$ cat src/rtl/riscv_alu.sv
// rtl/riscv_alu.sv - 32-bit RISC-V execute-stage ALU with registered result/zero copy
// Optional shifter (SLL/SRL/SRA) enabled by defining ALU_SHIFT_EN.

module riscv_alu (
    input  logic        clk,
    input  logic        rst_n,
    input  logic [3:0]  alu_op,
    input  logic [31:0] in_a,
    input  logic [31:0] in_b,
    output logic [31:0] result,
    output logic        zero,
    output logic        overflow,
    output logic [31:0] result_q,
    output logic        zero_q
);

    localparam logic [3:0] OP_AND  = 4'b0000;
    localparam logic [3:0] OP_OR   = 4'b0001;
    localparam logic [3:0] OP_ADD  = 4'b0010;
    localparam logic [3:0] OP_XOR  = 4'b0011;
    localparam logic [3:0] OP_SLL  = 4'b0100;
    localparam logic [3:0] OP_SRL  = 4'b0101;
    localparam logic [3:0] OP_SUB  = 4'b0110;
    localparam logic [3:0] OP_SLT  = 4'b0111;
    localparam logic [3:0] OP_SRA  = 4'b1000;
    localparam logic [3:0] OP_SLTU = 4'b1001;

    logic [31:0] w_sum;
    logic [31:0] w_diff;
    logic        w_add_ovf;
    logic        w_sub_ovf;
    logic        w_slt;
    logic        w_sltu;
    logic [31:0] w_result;
    logic        w_overflow;

    logic [31:0] r_result_q;
    logic        r_zero_q;

    assign w_sum  = in_a + in_b;
    assign w_diff = in_a - in_b;

    // Signed overflow from sign bits: ADD when like signs flip, SUB when unlike signs flip a's sign.
    assign w_add_ovf = (in_a[31] == in_b[31]) && (w_sum[31]  != in_a[31]);
    assign w_sub_ovf = (in_a[31] != in_b[31]) && (w_diff[31] != in_a[31]);

    assign w_slt  = $signed(in_a) < $signed(in_b);
    assign w_sltu = in_a < in_b;

`ifdef ALU_SHIFT_EN
    logic [4:0]  w_shamt;
    logic [31:0] w_sll;
    logic [31:0] w_srl;
    logic [31:0] w_sra;

    assign w_shamt = in_b[4:0];
    assign w_sll   = in_a << w_shamt;
    assign w_srl   = in_a >> w_shamt;
    assign w_sra   = $unsigned($signed(in_a) >>> w_shamt);
`endif

    always_comb begin
        w_result   = 32'h0;
        w_overflow = 1'b0;
        case (alu_op)
            OP_AND:  w_result = in_a & in_b;
            OP_OR:   w_result = in_a | in_b;
            OP_ADD: begin
                w_result   = w_sum;
                w_overflow = w_add_ovf;
            end
            OP_XOR:  w_result = in_a ^ in_b;
            OP_SUB: begin
                w_result   = w_diff;
                w_overflow = w_sub_ovf;
            end
            OP_SLT:  w_result = {31'h0, w_slt};
            OP_SLTU: w_result = {31'h0, w_sltu};
`ifdef ALU_SHIFT_EN
            OP_SLL:  w_result = w_sll;
            OP_SRL:  w_result = w_srl;
            OP_SRA:  w_result = w_sra;
`endif
            default: begin
                w_result   = 32'h0;
                w_overflow = 1'b0;
            end
        endcase
    end

    assign result   = w_result;
    assign zero     = (w_result == 32'h0);
    assign overflow = w_overflow;

    always_ff @(posedge clk) begin
        if (!rst_n) begin
            r_result_q <= 32'h0;
            r_zero_q   <= 1'b1;
        end else begin
            r_result_q <= w_result;
            r_zero_q   <= (w_result == 32'h0);
        end
    end

    assign result_q = r_result_q;
    assign zero_q   = r_zero_q;

endmodule

$ cat config.mk
export PLATFORM = ihp-sg13g2
export DESIGN_NAME = riscv_alu
export DESIGN_NICKNAME = d
export VERILOG_FILES = /design/src/rtl/riscv_alu.sv
export SDC_FILE = /design/constraint.sdc
export NUM_CORES = 1
export LEC_CHECK = 0
export ABC_AREA = 1
export BUFFER_PORTS_ARGS = -buffer_cell sg13g2_buf_2
export CELL_PAD_IN_SITES_DETAIL_PLACEMENT = 0
export CELL_PAD_IN_SITES_GLOBAL_PLACEMENT = 2
export CORE_MARGIN = 20
export CORE_UTILIZATION = 31
export CTS_BUF_LIST = sg13g2_buf_4
export CTS_CLUSTER_SIZE = 5
export DETAILED_ROUTE_END_ITERATION = 10
export HOLD_SLACK_MARGIN = 0.12
export PLACE_DENSITY = 0.83
export SLEW_MARGIN = 0
export SYNTH_ARGS = -nofsm -noshare
export SYNTH_HDL_FRONTEND = slang
export SYNTH_SLANG_ARGS = --single-unit
$ cat constraint.sdc
create_clock -name clk -period 4.1 [get_ports clk]
set_input_delay 0.41 -clock clk [delete_from_list [all_inputs] [get_ports clk]]
set_output_delay 0.41 -clock clk [all_outputs]
set_load 0.005 [all_outputs]
==> results of run 1 <==
## cells in the final DEF, fill, tap and decap left out, types with 2 or more instances in the layout
cell and count:
nand3b_1 4, nor2b_1 9, a21o_1 4, a21oi_1 45
nor4_2 4, a221oi_1 9, buf_16 2, nand2_1 95
buf_4 10, nor3_1 11, and2_1 18, a22oi_1 22
inv_2 5, buf_2 140, nand2b_1 28, buf_1 136
dfrbpq_1 33, nand3_1 73, nand2_2 66, inv_1 118
o21ai_1 56, nor2b_2 4, nand2b_2 3, tiehi 33
a21oi_2 9, xnor2_1 10, nor2_1 92, nor2_2 21
## cells by family (layout without fill, tap and decap cells)
group | Yosys count | after routing | synth area share (%)
flops | 33 | 33 | 20.8
buf+inv | 132 | 412 | 10.1
other cells | 1 | 33 | 0.0936
compound gates | 145 | 145 | 18.7
xor+xnor | 11 | 11 | 2.06
simple gates | 432 | 432 | 48.3
## report_power, final
part	switching (uW)	total [uW]	internal, uW
Clock	98.0	184	85.6
Sequential	2.26	456	454
Combinational	209	362	153
Total	309	1000	693
## layer usage
metal   track usage [%]  up-vias
Metal1                -     3050
Metal2             18.8     2512
Metal3             13.7       99
Metal4                0        0
Metal5                0        -
## per-stage QoR
step | instance area, um2 | setup WS (ps) | power (uW) | cells
after floorplan | 7990 | 438 | 659 | 786
after global placement | 9710 | -8.80 | 791 | 991
after detailed placement | 9710 | -16.7 | 791 | 991
after CTS | 9950 | 5.69 | 985 | 1017
after global routing | 10500 | -306 | 1070 | 1066
final | 10500 | 36.9 | 1000 | 1066
## final timing paths
| path | startpoint | depth (start not counted) | to |
|---|---|---|---|
| worst min-delay path | rst_n | 2 | result_q[12] |
| worst max-delay path | in_b[1] | 37 | zero |
## final cells by class
| type | instances | area (um2) | share of cell area (%) |
|---|---|---|---|
| clock inverters | 7 | 38.1 | 0.362 |
| flip-flops and latches | 33 | 1620 | 15.4 |
| repair buffers | 279 | 2360 | 22.5 |
| multi-input cells | 588 | 5480 | 52.1 |
| clock buffers | 9 | 131 | 1.24 |
| inverters | 117 | 651 | 6.19 |
| tie cells | 33 | 240 | 2.28 |
## worst max-delay path: cells and delay by family
family                    cells  cell delay, ps
xor gates and xnor gates      1             120
buffers and inverters        16            1030
and+or+nand+nor              20            2040
## state kept, by name, summed over array words and instances, names as in the netlist
signal and cells:
result_q 32, zero_q 1
## repair_timing
action | 4_1_cts | 5_1_grt
hold buffers | 0 | 0
setup endpoints to repair | 1 | 9
setup buffers | 10 | 51
gates resized for setup | 0 | 38
pin swaps | 4 | 31
==> impl_metrics.py, run 1 <==
metrics = {
    "cts": {
        "cts.sinks": 33,
        "clk_pin_slew_ps": 40,
        "clk_path_buf_depth": 2,
        "htreeDepth": 3,
        "numCtsBuffers": 9,
        "root_buffer": "buf_4",
        "cts_tree": "done",
    },
    "drt": {
        "viasPerCell": 5.31,
        "wl_metal2_um": 12600,
        "wl_metal3_um": 11000,
        "ant_nets": 0,
        "routed_wl_um": 24200,
        "drtPass1Iterations": 4,
        "drc": 0,
        "vias": 5661,
        "dr_wl_metal4_um": 569,
        "drtIter0Drc": 203,
        "wl_per_cell_um": 22.7,
        "topRoutingLayerUsed": "Metal4",
    },
    "sta": {
        "timing.final.crit_share_pct": 99.1,
        "finalHoldViolCount": 0,
        "relSlewSlack_pct": 84.1,
        "setup_viol": 0,
        "rsz0062_at_grt": "true",
        "whs_ps": 372,
        "fin_tns_setup_ps": 0,
        "worstMarginPinSlew_ps": 398,
        "timing.final.crit_period_ps": 4060,
        "drv_fanout": 0,
        "drv_slew": 0,
        "fmax_ghz": 0.246,
    },
    "global_routing": {
        "grt_use_total_pct": 8.00,
        "grt_max_degree": 9,
        "grt_pass1_vias": 5611,
        "grt_first_pass_wirelength_um": 35800,
        "grt-ovfl-total": 0,
        "antenna_found_initial": 0,
    },
    "layout": {
        "area_growth_pct": 35.6,
        "nets": 1131,
        "drive_above_1_share_pct": 25.0,
        "fin_util_pct": 43.0,
        "insertedDiodeCount": 0,
        "n_fill_cell": 1701,
    },
    "logic_synthesis": {
        "synthTopCellsByArea": "dfrbpq_1 (21%), nand2_1 (10%), nor2_1 (8.9%)",
        "synth_seq_cells": 33,
        "synth_area_per_cell_um2": 10.3,
        "yosysTopAreaCell": "dfrbpq_1",
        "syn_area_mm2": 0.00776,
        "synth-seq-area-share_pct": 20.8,
        "synth_top_area_share_pct": 20.8,
        "syn_inst": 754,
        "yosysMostFrequentCell": "inv_1",
        "ys_types": 34,
        "yosysWarningCount": 1,
        "ys.flop_type": "dfrbpq_1",
        "yosys-top-cells-count": "inv_1 (114), nand2_1 (110), nor2_1 (95)",
    },
    "setup_path": {
        "required_ps": 3690,
        "cpMostUsedCell": "buf_1",
        "crit_path_start_kind": "input pin",
        "path_class": "in -> out",
        "worst_path_max_delay_cell": "nor4_2",
        "cpPeakStageDelay_ps": 200,
        "cp-end-kind": "output pin",
        "crit_arrival_ps": 3650,
        "path_max_fanout": 3,
    },
    "power_and_ir_drop": {
        "p_per_area_mw_per_mm2": 95.3,
        "p_leak_uw": 0.898,
        "vdd_drop_max_uv": 1380,
    },
    "die": {
        "die_h_um": 198,
        "die_w_um": 198,
        "die_area_mm2": 0.0393,
        "taps": 0,
        "start_util_pct": 31.7,
        "io_pins": 137,
        "core_mm2": 0.0245,
        "row_count": 41,
    },
    "min_path": {
        "hold_class": "in -> reg",
    },
    "placed_design": {
        "portBuffers": 136,
        "hpwl_um": 19900,
        "globalplace.congestion": 0.524,
    },
    "run_status": {
        "outcome": "complete, no violations",
    },
    "run": {
        "maxCapViolCount": 0,
    },
}
(Power assumes the default switching activity.)
==> inputs of run 2 (changes only) <==
==> config.mk (replaced) <==
export PLATFORM = ihp-sg13g2
export DESIGN_NAME = riscv_alu
export DESIGN_NICKNAME = d
export VERILOG_FILES = /design/src/rtl/riscv_alu.sv
export SDC_FILE = /design/constraint.sdc
export NUM_CORES = 1
export LEC_CHECK = 0
export ABC_AREA = 1
export CELL_PAD_IN_SITES_DETAIL_PLACEMENT = 0
export CELL_PAD_IN_SITES_GLOBAL_PLACEMENT = 2
export CORE_MARGIN = 20
export CORE_UTILIZATION = 37
export CTS_BUF_LIST = sg13g2_buf_4
export CTS_CLUSTER_SIZE = 5
export DETAILED_ROUTE_END_ITERATION = 10
export DONT_BUFFER_PORTS = 1
export HOLD_SLACK_MARGIN = 0.12
export PLACE_DENSITY = 0.84
export SLEW_MARGIN = 20
export SYNTH_ARGS = -nofsm -noshare
export SYNTH_HDL_FRONTEND = slang
export SYNTH_SLANG_ARGS = --single-unit
==> impl_metrics.py, run 2 (same netlist as run 1, synthesis figures left out) <==
metrics = {
    "drt": {
        "routed_wl_um": 22100,
        "drc": 0,
        "drtPass1Iterations": 4,
        "vias": 4932,
        "ant_nets": 0,
        "viasPerCell": 5.70,
        "wl_per_cell_um": 25.5,
        "drtIter0Drc": 269,
    },
    "setup_path": {
        "worst_path_max_delay_cell": "o21ai_1",
        "path_buf_inv": 1,
        "crit_arrival_ps": 3580,
        "crit_path_start_kind": "input pin",
        "path_class": "in -> out",
        "cp-end-kind": "output pin",
        "cpMostUsedCell": "nand2_2",
        "path_max_fanout": 4,
        "cpPeakStageDelay_ps": 180,
        "required_ps": 3690,
        "crit_family": "simple AND/OR/NAND/NOR gates",
        "crit_cells": 38,
    },
    "global_routing": {
        "antenna_found_initial": 0,
        "grt_first_pass_wirelength_um": 32900,
        "grt-ovfl-total": 0,
        "grt_max_degree": 19,
        "grt_pass1_vias": 4825,
        "grt_use_total_pct": 8.60,
    },
    "power_and_ir_drop": {
        "p_sw_uw": 272,
        "combinationalPowerShare_pct": 29.7,
        "p_per_area_mw_per_mm2": 105,
        "vdd_drop_max_uv": 1020,
        "finalPower_uw": 912,
        "power.share.switching_pct": 29.8,
        "power_frac_clock_pct": 19.8,
        "p_seq_share_pct": 50.5,
        "p_leak_uw": 0.730,
        "p_int_uw": 639,
    },
    "die": {
        "taps": 0,
        "die_h_um": 185,
        "row_count": 37,
        "die_area_mm2": 0.0342,
        "core_mm2": 0.0202,
        "die_w_um": 185,
        "start_util_pct": 38.4,
        "io_pins": 137,
    },
    "sta": {
        "drv_fanout": 0,
        "fmax_ghz": 0.250,
        "worstMarginPinSlew_ps": 355,
        "timing.final.crit_period_ps": 3990,
        "whs_ps": 243,
        "timing.final.crit_share_pct": 97.4,
        "relSlewSlack_pct": 85.8,
        "finalHoldViolCount": 0,
        "drv_slew": 0,
        "rsz0062_at_grt": "true",
        "setup_viol": 0,
    },
    "layout": {
        "insertedDiodeCount": 0,
        "largest_reg_flops": 32,
        "nets": 930,
        "final_common_cell": "inv_1",
        "mostFrequentLayoutCells": "inv_1 (119), nor2_1 (93), nand2_1 (93)",
        "drive_above_1_share_pct": 14.1,
        "area_growth_pct": 12.0,
    },
    "min_path": {
        "worstHoldEndpoint": "zero_q",
        "hp-start": "rst_n",
        "hold_class": "in -> reg",
        "holdPathStages": 1,
    },
    "placed_design": {
        "portBuffers": 0,
        "globalplace.congestion": 0.524,
        "hpwl_um": 18400,
    },
    "cts": {
        "root_buffer": "buf_4",
        "clk_path_buf_depth": 2,
        "numCtsBuffers": 9,
        "clk_pin_slew_ps": 40,
        "htreeDepth": 3,
        "cts_tree": "done",
        "cts.sinks": 33,
    },
    "run_status": {
        "outcome": "complete, no violations",
    },
    "run": {
        "maxCapViolCount": 0,
    },
}
run 2: layer usage:
metal | track usage (%) | vias to the layer above | wire length, um
Metal1 | - | 2651 | -
Metal2 | 21.0 | 2195 | 11700
Metal3 | 14.2 | 86 | 9950
Metal4 | 0.0133 | 0 | 491
Metal5 | 0 | - | 0
run 2: area by class of cell:
type | count | area [um2]
clock inverter | 7 | 38.1
timing repair buffer | 78 | 570
multi-input combinational | 588 | 5450
inverter | 117 | 650
sequential | 33 | 1620
fill | 1394 | 11500
clock buffer | 9 | 131
tie | 33 | 240
run 2: repair_timing:
action / in CTS / in global routing
setup buffers: 0 / 35
setup endpoints to repair: 0 / 7
resized for setup: 0 / 27
hold buffers: 0 / 0
run 2: worst max-delay path by stage:
| stage | slack [ps] | endpoint | start |
|---|---|---|---|
| 6_report | 110 | zero | in_b[1] |
| 3_5_place_dp | 30 | zero | in_b[0] |
| 2_1_floorplan | 440 | zero | in_b[1] |
| 4_1_cts | 30 | zero | in_b[0] |
| 5_1_grt | -170 | zero | in_b[1] |
| 3_3_place_gp | 90 | zero | in_b[0] |
run 2: through the flow:
stage	instances	utilization (%)	setup TNS [ps]	setup WS, ps	instance area (um2)
global placement	814	40.4	0	92.4	8170
floorplan	786	-	0	438	7990
CTS	830	41.3	0	27.3	8340
finish	865	43.0	0	107	8690
global route	865	43.0	-290	-166	8690
detailed placement	814	40.4	0	32.5	8170
run 2: power by group through the flow:
stage	Sequential (uW)	Combinational [uW]	Clock (uW)
detailed placement	467	253	0
CTS	461	254	188
floorplan	463	197	0
global placement	467	250	0
global route	461	304	203
finish	460	271	181
==> inputs of run 3 (changes only) <==
--- a/config.mk
+++ b/config.mk
@@ -15,6 +15,7 @@
 export DETAILED_ROUTE_END_ITERATION = 10
 export DONT_BUFFER_PORTS = 1
 export HOLD_SLACK_MARGIN = 0.12
+export MAX_ROUTING_LAYER = Metal4
 export PLACE_DENSITY = 0.84
 export SLEW_MARGIN = 20
 export SYNTH_ARGS = -nofsm -noshare
==> impl_metrics.py, run 3 (same netlist as run 1, synthesis figures left out) <==
metrics = {
    "min_path": {
        "worstHoldEndpoint": "zero_q",
        "hold_class": "in -> reg",
        "holdPathStages": 1,
        "hp-start": "rst_n",
    },
    "drt": {
        "vias": 4933,
        "wl_per_cell_um": 25.5,
        "drtIter0Drc": 244,
        "drtPass1Iterations": 4,
        "routed_wl_um": 22100,
        "dr_wl_metal4_um": 796,
        "drc": 0,
        "wl_metal2_um": 11400,
        "ant_nets": 0,
        "wl_metal3_um": 9880,
        "viasPerCell": 5.70,
    },
    "cts": {
        "cts_hold_buf": 0,
        "htreeDepth": 3,
        "numCtsBuffers": 9,
        "clk_pin_slew_ps": 40,
        "cts.sinks": 33,
        "clk_path_buf_depth": 2,
        "root_buffer": "buf_4",
        "cts_tree": "done",
    },
    "layout": {
        "seq_area_mm2": 0.00162,
        "final_common_cell": "inv_1",
        "layoutNonFillerInstCount": 865,
        "multi_input_area_mm2": 0.00545,
        "n_fill_cell": 1394,
        "mostFrequentLayoutCells": "inv_1 (119), nor2_1 (93), nand2_1 (93)",
        "area_growth_pct": 12.0,
        "design_area_mm2": 0.00869,
        "nets": 930,
        "insertedDiodeCount": 0,
        "largest_reg_flops": 32,
        "drive_above_1_share_pct": 14.1,
    },
    "global_routing": {
        "grt_max_degree": 19,
        "grt_first_pass_wirelength_um": 32900,
        "grt_pass1_vias": 4871,
        "grt_use_total_pct": 11.9,
        "antenna_found_initial": 0,
        "grt-ovfl-total": 0,
    },
    "die": {
        "start_util_pct": 38.4,
        "io_pins": 137,
        "row_count": 37,
        "die_w_um": 185,
        "die_area_mm2": 0.0342,
        "die_h_um": 185,
        "core_mm2": 0.0202,
        "taps": 0,
    },
    "sta": {
        "drv_slew": 0,
        "setup_viol": 0,
        "timing.final.crit_share_pct": 96.9,
        "finalHoldViolCount": 0,
        "timing.final.crit_period_ps": 3970,
        "drv_fanout": 0,
        "fin_tns_setup_ps": 0,
        "worstMarginPinSlew_ps": 358,
        "rsz0062_at_grt": "true",
        "setup_slack_ps": 128,
        "fmax_ghz": 0.252,
        "relSlewSlack_pct": 85.7,
        "whs_ps": 245,
    },
    "setup_path": {
        "cpPeakStageDelay_ps": 180,
        "path_max_fanout": 4,
        "path_class": "in -> out",
        "crit_path_start_kind": "input pin",
        "cpMostUsedCell": "nand2_2",
        "cp-end-kind": "output pin",
        "required_ps": 3690,
        "worst_path_max_delay_cell": "o21ai_1",
        "crit_arrival_ps": 3560,
    },
    "power_and_ir_drop": {
        "p_leak_uw": 0.730,
        "p_per_area_mw_per_mm2": 105,
        "vdd_drop_max_uv": 1020,
    },
    "run": {
        "maxCapViolCount": 0,
    },
    "run_status": {
        "outcome": "complete, no violations",
    },
    "placed_design": {
        "placed_cells": 814,
        "pre_cts_ws_ps": 32.5,
        "portBuffers": 0,
        "hpwl_um": 18400,
        "globalplace.congestion": 0.650,
        "placed_area_mm2": 0.00817,
    },
}
[run 3: cell counts in the layout (fill, tap and decap cells not counted)]
Identical to the previous run, type by type.
[run 3: where the power goes]
group,switching [uW],internal (uW)
registers,5.85,454
clock network,94.0,85.7
logic,171,99.0
[run 3: area by class of cell]
type	count	area share [%]
clock inverter	7	0.439
multi-input combinational	588	62.7
sequential	33	18.6
tie	33	2.76
inverter	117	7.48
timing repair buffer	78	6.56
clock buffer	9	1.50
[run 3: layer usage]
layer	up-vias	GRT usage, %	part of all wire (%)
Metal1	2649	-	-
Metal2	2165	20.9	52
Metal3	119	14.2	45
Metal4	0	0.0133	3.6
Metal5	-	-	0
[run 3: worst max-delay path by stage]
stage / from / endpoint / slack [ps] / cells after the start
after floorplan: in_b[1] / zero / 440 / 38
after global placement: in_b[0] / zero / 90 / 55
after detailed placement: in_b[0] / zero / 30 / 55
after CTS: in_b[0] / zero / 30 / 55
after global routing: in_b[1] / zero / -170 / 38
final: in_b[1] / zero / 130 / 38
[run 3: critical path, delay by kind of cell]
| family | cells | cell delay (ps) |
|---|---|---|
| XOR/XNOR | 1 | 120 |
| AO/OA/AOI/OAI | 6 | 780 |
| buffers and inverters | 1 | 40 |
| AND/OR/NAND/NOR | 30 | 2200 |
[run 3: repair_timing]
action | 4_1_cts | 5_1_grt
setup endpoints to repair | 0 | 7
setup buffers | 0 | 35
gates resized for setup | 0 | 27
[run 3: through the flow]
stage               power, uW  util (%)
finish                    911      43.0
global route              969      43.0
CTS                       902      41.3
detailed placement        719      40.4
global placement          716      40.4
floorplan                 659         -
